==> src/rtl/disp_colour_adapt_pkg.sv <==
// Shared constants and types for the display colour-depth adapter.
package disp_colour_adapt_pkg;

    localparam int unsigned MODE_REPL   = 0;
    localparam int unsigned MODE_ZERO   = 1;
    localparam int unsigned MODE_DITHER = 2;

    localparam int unsigned BPC_MIN = 1;
    localparam int unsigned BPC_MAX = 12;

    // 2x2 Bayer pattern indexed by {y, x}: (0,0)=0, (0,1)=2, (1,0)=3, (1,1)=1
    localparam logic [3:0][1:0] BAYER_2X2 = {2'd1, 2'd3, 2'd2, 2'd0};

    typedef struct packed {
        logic hsync;
        logic vsync;
        logic de;
    } disp_timing_t;

    function automatic logic [1:0] bayer_index(input logic yp, input logic xp,
                                               input logic [1:0] fc);
        return BAYER_2X2[{yp, xp}] + fc;
    endfunction

endpackage

==> src/rtl/colour_chan_conv.sv <==
// One colour channel: stage 1 registers the pixel, stage 2 registers the converted value.
module colour_chan_conv
    import disp_colour_adapt_pkg::*;
#(
    parameter int unsigned BPC_IN  = 5,
    parameter int unsigned BPC_OUT = 8,
    parameter int unsigned MODE    = MODE_REPL
) (
    input  logic               clk_pix,
    input  logic               rst_pix,
    input  logic               de,
    input  logic [1:0]         bayer_idx,
    input  logic [BPC_IN-1:0]  pix_in,
    output logic [BPC_OUT-1:0] pix_out
);

    logic [BPC_IN-1:0]  pix_q;
    logic               de_q;
    logic [1:0]         idx_q;
    logic [BPC_OUT-1:0] conv;

    always_ff @(posedge clk_pix or posedge rst_pix) begin
        if (rst_pix) begin
            pix_q <= '0;
            de_q  <= 1'b0;
            idx_q <= 2'd0;
        end else begin
            pix_q <= pix_in;
            de_q  <= de;
            idx_q <= bayer_idx;
        end
    end

    generate
        if (BPC_OUT == BPC_IN) begin : g_pass
            assign conv = pix_q;
        end else if (BPC_OUT > BPC_IN) begin : g_expand
            if (MODE == MODE_ZERO) begin : g_zero
                assign conv = {pix_q, {(BPC_OUT - BPC_IN){1'b0}}};
            end else begin : g_repl
                localparam int unsigned REPS = (BPC_OUT + BPC_IN - 1) / BPC_IN;
                logic [REPS*BPC_IN-1:0] rep;
                logic                   unused_rep;
                assign rep        = {REPS{pix_q}};
                assign conv       = rep[REPS*BPC_IN-1 -: BPC_OUT];
                assign unused_rep = ^rep;
            end
        end else begin : g_reduce
            localparam int unsigned D = BPC_IN - BPC_OUT;
            if (MODE == MODE_DITHER) begin : g_dither
                logic [BPC_IN-1:0] off;
                logic [BPC_IN:0]   sum;
                logic              unused_sum;
                if (D >= 2) begin : g_off_wide
                    assign off = de_q ? (BPC_IN'(idx_q) << (D - 2)) : '0;
                end else begin : g_off_bit
                    assign off = de_q ? BPC_IN'(idx_q[1]) : '0;
                end
                assign sum = {1'b0, pix_q} + {1'b0, off};
                // Carry out of the shifted sum means the result would wrap: saturate instead
                assign conv       = sum[BPC_IN] ? '1 : sum[BPC_IN-1:D];
                assign unused_sum = ^sum[D-1:0];
            end else begin : g_trunc
                assign conv = pix_q[BPC_IN-1 -: BPC_OUT];
            end
        end
    endgenerate

    logic unused_stage1;
    assign unused_stage1 = ^{de_q, idx_q, pix_q};

    always_ff @(posedge clk_pix or posedge rst_pix) begin
        if (rst_pix) begin
            pix_out <= '0;
        end else begin
            pix_out <= conv;
        end
    end

endmodule

==> src/rtl/disp_colour_adapt.sv <==
// Display colour-depth adapter: per-channel conversion with optional 2x2 ordered dither,
// two-cycle latency with timing signals delayed to match.
module disp_colour_adapt
    import disp_colour_adapt_pkg::*;
#(
    parameter int unsigned BPC_IN  = 5,
    parameter int unsigned BPC_OUT = 8,
    parameter int unsigned MODE    = MODE_REPL
) (
    input  logic               clk_pix,
    input  logic               rst_pix,
    input  logic               disp_hsync,
    input  logic               disp_vsync,
    input  logic               disp_de,
    input  logic               disp_frame,
    input  logic [BPC_IN-1:0]  disp_r,
    input  logic [BPC_IN-1:0]  disp_g,
    input  logic [BPC_IN-1:0]  disp_b,
    output logic               out_hsync,
    output logic               out_vsync,
    output logic               out_de,
    output logic [BPC_OUT-1:0] out_r,
    output logic [BPC_OUT-1:0] out_g,
    output logic [BPC_OUT-1:0] out_b
);

    generate
        if (BPC_IN < BPC_MIN || BPC_IN > BPC_MAX || BPC_OUT < BPC_MIN || BPC_OUT > BPC_MAX ||
            MODE > MODE_DITHER) begin : g_param_check
            $error("disp_colour_adapt: illegal BPC_IN/BPC_OUT/MODE combination");
        end
    endgenerate

    logic       xp_q;
    logic       yp_q;
    logic [1:0] fc_q;
    logic       de_prev_q;
    logic [1:0] bidx;

    always_ff @(posedge clk_pix or posedge rst_pix) begin
        if (rst_pix) begin
            xp_q      <= 1'b0;
            yp_q      <= 1'b0;
            fc_q      <= 2'd0;
            de_prev_q <= 1'b0;
        end else begin
            de_prev_q <= disp_de;
            xp_q      <= disp_de ? ~xp_q : 1'b0;
            // Frame start clears the row phase even if a line ends in the same cycle
            if (disp_frame) begin
                yp_q <= 1'b0;
            end else if (de_prev_q && !disp_de) begin
                yp_q <= ~yp_q;
            end
            if (disp_frame) begin
                fc_q <= fc_q + 2'd1;
            end
        end
    end

    assign bidx = bayer_index(yp_q, xp_q, fc_q);

    disp_timing_t tim_q1, tim_q2;

    always_ff @(posedge clk_pix or posedge rst_pix) begin
        if (rst_pix) begin
            tim_q1 <= '0;
            tim_q2 <= '0;
        end else begin
            tim_q1 <= '{hsync: disp_hsync, vsync: disp_vsync, de: disp_de};
            tim_q2 <= tim_q1;
        end
    end

    assign out_hsync = tim_q2.hsync;
    assign out_vsync = tim_q2.vsync;
    assign out_de    = tim_q2.de;

    colour_chan_conv #(
        .BPC_IN  (BPC_IN),
        .BPC_OUT (BPC_OUT),
        .MODE    (MODE)
    ) u_conv_r (
        .clk_pix   (clk_pix),
        .rst_pix   (rst_pix),
        .de        (disp_de),
        .bayer_idx (bidx),
        .pix_in    (disp_r),
        .pix_out   (out_r)
    );

    colour_chan_conv #(
        .BPC_IN  (BPC_IN),
        .BPC_OUT (BPC_OUT),
        .MODE    (MODE)
    ) u_conv_g (
        .clk_pix   (clk_pix),
        .rst_pix   (rst_pix),
        .de        (disp_de),
        .bayer_idx (bidx),
        .pix_in    (disp_g),
        .pix_out   (out_g)
    );

    colour_chan_conv #(
        .BPC_IN  (BPC_IN),
        .BPC_OUT (BPC_OUT),
        .MODE    (MODE)
    ) u_conv_b (
        .clk_pix   (clk_pix),
        .rst_pix   (rst_pix),
        .de        (disp_de),
        .bayer_idx (bidx),
        .pix_in    (disp_b),
        .pix_out   (out_b)
    );

endmodule

==> config.mk <==
export PLATFORM = ihp-sg13g2
export DESIGN_NAME = disp_colour_adapt
export DESIGN_NICKNAME = d
export VERILOG_FILES = /design/src/rtl/disp_colour_adapt_pkg.sv /design/src/rtl/colour_chan_conv.sv /design/src/rtl/disp_colour_adapt.sv
export SDC_FILE = /design/constraint.sdc
export NUM_CORES = 1
export LEC_CHECK = 0
export BUFFER_PORTS_ARGS = -buffer_cell sg13g2_buf_2
export CORE_AREA = 18 18 81 84
export CTS_BUF_LIST = sg13g2_buf_4 sg13g2_buf_8
export DETAILED_ROUTE_END_ITERATION = 8
export DIE_AREA = 0 0 99 102
export PLACE_DENSITY_LB_ADDON = 0.1
export SYNTH_ARGS = -nofsm -noshare
export SYNTH_HDL_FRONTEND = slang
export SYNTH_SLANG_ARGS = --single-unit
==> constraint.sdc <==
create_clock -name clk_pix -period 0.9 [get_ports clk_pix]
set_input_delay 0.09 -clock clk_pix [delete_from_list [all_inputs] [get_ports clk_pix]]
set_output_delay 0.09 -clock clk_pix [all_outputs]
set_load 0.01 [all_outputs]
==> impl_metrics.csv, run 1 <==
group,metric,value,unit
outcome,status,"complete, no violations",
final_layout,stdcell_count,121,
logic_synthesis,syn_nets,67,
final_layout,mostFrequentLayoutCells,"buf_2 (46), dfrbpq_1 (36), dlygate4sd3_1 (18)",
worst_setup_path,startpoint_type,"register",
worst_setup_path,path_cells,"buf_2",
worst_setup_path,endpoint_kind,"output port",
die,die_w,99,µm
pwr,p_per_area,1140,nW/µm²
sta,period_share,0.636,
clock_network,cts_tree,"done",
global_route,antenna_found_initial,0,
sta,drv_fanout,0,
clock_network,cts_setup_buffers,0,
sta,worst_slew_pin_slew,0.202,ns
route,metal2Wirelength,1800,µm
sta,setup_viol,0,
worst_setup_path,required,0.81,ns
route,first_pass_iters,4,
logic_synthesis,yosysWarnings,1,
sta,setup_ws,0.327,ns
clock_network,cts.sinks,36,
placement,gp_congestion,0.490,
final_layout,antenna_cells,0,
sta,period_needed,0.573,ns
placement,port-buffer-count,46,
logic_synthesis,synthCells,46,
clock_network,cts-root-buf,"buf_4",
route,drt_iter0_drc,27,
die,ios,48,
worst_setup_path,path_buf_inv,1,
sta,fin_tns_setup,0,ns
placement,dpl_cell_area,2240,µm²
route,ant_nets,0,
final_layout,final_nets,140,
logic_synthesis,postSynthRegisterBits,36,
pwr,vdd_drop_max,5.49,mV
worst_setup_path,crit_path_top_delay_cell,"dfrbpq_1",
global_route,grt_pass1_vias,553,
logic_synthesis,synth_cell_type_count,3,
die,nWellTaps,0,
clock_network,cts_made_buffers,9,
min_path,hp-class,"in -> async",
placement,dp_worst_setup_slack,0.277,ns
worst_setup_path,critical-path-top-delay-family,"flip-flops",
final_layout,mostFrequentLayoutCell,"buf_2",
final_layout,drive_gt1_frac,0.463,
route,metal4_length,0,µm
final_layout,multi_input_cells,0,
clock_network,clock_path_buffers,2,
sta,fmax,1.75,GHz
sta,slew_headroom,0.919,
global_route,grt_max_degree,9,
route,viasPerCell,4.38,
logic_synthesis,syn_avg_cell_area,39.9,µm²
logic_synthesis,ys_seq_area_frac,0.960,
sta,rsz0062_at_grt,"no",
logic_synthesis,synth_area,1840,µm²
placement,placed_cells,90,
final_layout,multi_input_area,0,µm²
worst_setup_path,slowest_delay,0.18,ns
die,core_area,4010,µm²
run,max_cap_viol_count,0,
clock_network,insertion_delay,0.21,ns
sta,slew_viol_final,0,
route,drc,0,
sta,hold_violations,0,
worst_setup_path,path_max_fanout,2,
route,routedWlPerCell,23.5,µm
pwr,power_leakage,105,nW
worst_setup_path,critPathArrivalTime,0.48,ns
global_route,grt_use_total,0.0426,
die,num_rows,17,
sta,skew,0.00271,ns
route,vias,530,
worst_setup_path,crit_type,"reg -> out",
route,routed-wl-metal3,1050,µm
final_layout,syn2layout_area_growth,46.2,%
clock_network,h-tree-depth,3,
global_route,grt-ovfl-total,0,
clock_network,path_clk_slew,0.04,ns
route,wl,2840,µm
die,floorplan.initialDensity,0.458,
global_route,grt_pass1_wl,4200,µm
final_layout,finalInstanceArea,2690,µm²
die,die_h,102,µm
die,dieArea,10100,µm²
-- state kept, by name, summed over array words and instances (netlist names) --
register	cells
u_conv_r.pix_out	5
out_de	1
u_conv_g.pix_out	5
u_conv_b.pix_q	5
out_hsync	1
u_conv_g.pix_q	5
u_conv_r.pix_q	5
u_conv_b.pix_out	5
out_vsync	1
tim_q1	3
-- per-layer routing --
| layer | part of all wire | global-route usage | vias up |
|---|---|---|---|
| Metal5 | 0 | 0 | - |
| Metal4 | 0 | 0 | 0 |
| Metal3 | 0.37 | 0.0561 | 0 |
| Metal2 | 0.63 | 0.121 | 215 |
| Metal1 | - | - | 315 |
-- final timing paths --
check | start | slack, ns | end | depth (start not counted)
max | u_conv_r.pix_out[2] | 0.33 | out_r[7] | 1
min | rst_pix | 0.12 | u_conv_r.pix_q[3] | 2
max reg2reg | u_conv_g.pix_q[1] | 0.61 | u_conv_g.pix_out[4] | 0
min reg2reg | u_conv_b.pix_q[1] | 0.19 | u_conv_b.pix_out[4] | 0
max in group asynchronous | rst_pix | 0.51 | u_conv_r.pix_out[4] | 3
min in group clk_pix | u_conv_b.pix_q[1] | 0.19 | u_conv_b.pix_out[4] | 0
-- timing repair --
action | 4_1_cts | 5_1_grt
resized for setup | 0 | 0
hold buffers | 18 | 0
setup endpoints to repair | 0 | 0
hold endpoints to repair | 18 | 0
-- power breakdown --
group          total [W]  internal, W  switching (W)
combinational   0.000159    0.0000965      0.0000620
sequential       0.00220      0.00218      0.0000109
clock           0.000708     0.000379       0.000329
total            0.00306      0.00266       0.000402
-- stage by stage --
stage                     utilization  hold WS, ns  total power [W]
after floorplan                     -        0.122          0.00225
after global placement          0.558        0.181          0.00232
after detailed placement        0.558        0.181          0.00233
after CTS                       0.670        0.121          0.00309
after global routing            0.670        0.117          0.00317
final                           0.670        0.122          0.00306
-- synth_stat cells, drive strengths merged --
| master | n | area (µm²) |
|---|---|---|
| buf | 9 | 65.3 |
| dfrbpq | 36 | 1760 |
| inv | 1 | 7.26 |
-- cell families (layout without fill, tap and decap cells) --
kind of cell  count (synthesis)  count (layout)  share of synthesized area
buf+inv                      10              85                     0.0395
flops                        36              36                      0.960
-- cell type report --
cell class | instances | area (µm²)
clock buffers | 9 | 131
fillers | 181 | 1320
clock inverters | 4 | 21.8
repair buffers | 71 | 762
flip-flops and latches | 36 | 1760
inverters | 1 | 7.26
No activity file was read; power rests on OpenSTA's default activity.
==> inputs of run 2 (changes only) <==
Settings changed: CORE_AREA 18 18 81 84 to unset, CORE_UTILIZATION set to 47, DIE_AREA 0 0 99 102 to unset.
Clock period 0.9 ns to 0.8 ns, I/O delays scaled along.
==> run 2 against run 1 <==
Against the previous run: clock skew fell by 0.0015 ns; sequential power increased by 12%; worst hold slack got worse by 0.0061 ns; critical path type unchanged; non-clock buffer count is the same; routed wire length is 1.5% lower; global-route usage up 0.40 points.
==> impl_metrics.csv, run 2 (synthesis gave the netlist of run 1 again) <==
group,metric,value,unit
final_layout,register_area,1760,µm²
worst_setup_path,required,0.72,ns
worst_setup_path,reg2reg_slack,0.51,ns
clock_network,cts-root-buf,"buf_4",
worst_setup_path,critical-path-top-delay-family,"flip-flops",
clock_network,cts_made_buffers,9,
sta,period_share,0.715,
global_route,grt_pass1_wl,4250,µm
clock_network,path_clk_slew,0.04,ns
global_route,grt-ovfl-total,0,
sta,whs,0.116,ns
clock_network,cts_resized,0,
route,metal4_length,0,µm
route,drt_iter0_drc,18,
worst_setup_path,critPathArrivalTime,0.49,ns
clock_network,h-tree-depth,3,
sta,skew,0.00123,ns
global_route,grt_pass1_vias,561,
route,vias,516,
die,nWellTaps,0,
final_layout,multi_input_cells,0,
outcome,status,"complete, no violations",
final_layout,multi_input_area,0,µm²
global_route,grt_use_total,0.0465,
die,die_h,97.5,µm
pwr,vdd_drop_max,6.59,mV
sta,fmax,1.75,GHz
die,floorplan.initialDensity,0.490,
pwr,power,0.00344,W
worst_setup_path,path_max_fanout,2,
sta,drv_fanout,0,
final_layout,drive_gt1_frac,0.471,
final_layout,mostFrequentLayoutCells,"buf_2 (47), dfrbpq_1 (36), dlygate4sd3_1 (18)",
die,ios,48,
worst_setup_path,crit_path_top_delay_cell,"dfrbpq_1",
die,die_w,97.5,µm
die,dieArea,9510,µm²
final_layout,final_nets,140,
clock_network,cts_hold_buf,18,
sta,slew_viol_final,0,
route,ant_nets,0,
route,viasPerCell,4.26,
worst_setup_path,endpoint_kind,"output port",
final_layout,postLayoutCoreUtil,0.718,
route,first_pass_iters,4,
pwr,p_per_area,1280,nW/µm²
placement,gp_congestion,0.504,
final_layout,syn2layout_area_growth,46.3,%
min_path,hp-class,"in -> async",
placement,port-buffer-count,46,
route,routedWlPerCell,23.1,µm
worst_setup_path,startpoint_type,"register",
sta,hold_violations,0,
run,max_cap_viol_count,0,
worst_setup_path,path_cells,"buf_2",
route,routed-wl-metal3,939,µm
final_layout,finalInstanceArea,2690,µm²
placement,hpwl,2000,µm
sta,fin_tns_setup,0,ns
pwr,power_leakage,89.2,nW
sta,rsz0062_at_grt,"no",
route,metal2Wirelength,1860,µm
sta,setup_viol,0,
route,drc,0,
final_layout,mostFrequentLayoutCell,"buf_2",
clock_network,cts_setup_buffers,0,
global_route,antenna_found_initial,0,
sta,worst_slew_pin_slew,0.154,ns
worst_setup_path,crit_type,"reg -> out",
die,core_area,3740,µm²
placement,dpl_cell_area,2240,µm²
sta,slew_headroom,0.938,
clock_network,clock_path_buffers,2,
clock_network,cts_tree,"done",
sta,period_needed,0.572,ns
global_route,grt_max_degree,9,
die,num_rows,16,
final_layout,n_fill_cell,157,
clock_network,insertion_delay,0.21,ns
final_layout,antenna_cells,0,
clock_network,cts.sinks,36,
worst_setup_path,slowest_delay,0.19,ns
worst_setup_path,path_buf_inv,1,
route,wl,2800,µm
run 2: final timing paths:
| kind | from | endpoint | cells past startpoint |
|---|---|---|---|
| setup / recovery | u_conv_b.pix_out[2] | out_b[2] | 1 |
| hold / removal | rst_pix | u_conv_b.pix_out[4] | 2 |
| setup reg to reg | tim_q1[1] | out_vsync | 0 |
| hold reg to reg | u_conv_b.pix_q[0] | u_conv_b.pix_out[3] | 0 |
| max in group asynchronous | rst_pix | u_conv_g.pix_out[6] | 3 |
| min in group clk_pix | u_conv_b.pix_q[0] | u_conv_b.pix_out[3] | 0 |
run 2: power by group:
| part | total, W | switching (W) | internal (W) |
|---|---|---|---|
| Clock | 0.000788 | 0.000363 | 0.000426 |
| Combinational | 0.000177 | 0.0000680 | 0.000109 |
| Sequential | 0.00247 | 0.0000129 | 0.00246 |
| Total | 0.00344 | 0.000444 | 0.00299 |
run 2: through the flow:
| step | instances | setup slack, ns |
|---|---|---|
| 2_1_floorplan | 46 | 0.226 |
| 5_1_grt | 121 | 0.184 |
| 3_3_place_gp | 90 | 0.243 |
| 6_report | 121 | 0.228 |
| 3_5_place_dp | 90 | 0.230 |
| 4_1_cts | 121 | 0.219 |
run 2: cell type report:
class                   count  share of cell area
flip-flops and latches     36               0.656
repair buffers             71               0.284
clock buffers               9              0.0486
clock inverters             4             0.00810
inverters                   1             0.00270
run 2: per-layer routing:
| layer | up-vias | share of wire | track usage |
|---|---|---|---|
| Metal2 | 200 | 0.66 | 0.139 |
| Metal3 | 0 | 0.34 | 0.0586 |
| Metal5 | - | 0 | 0 |
| Metal4 | 0 | 0 | 0 |
| Metal1 | 316 | - | - |
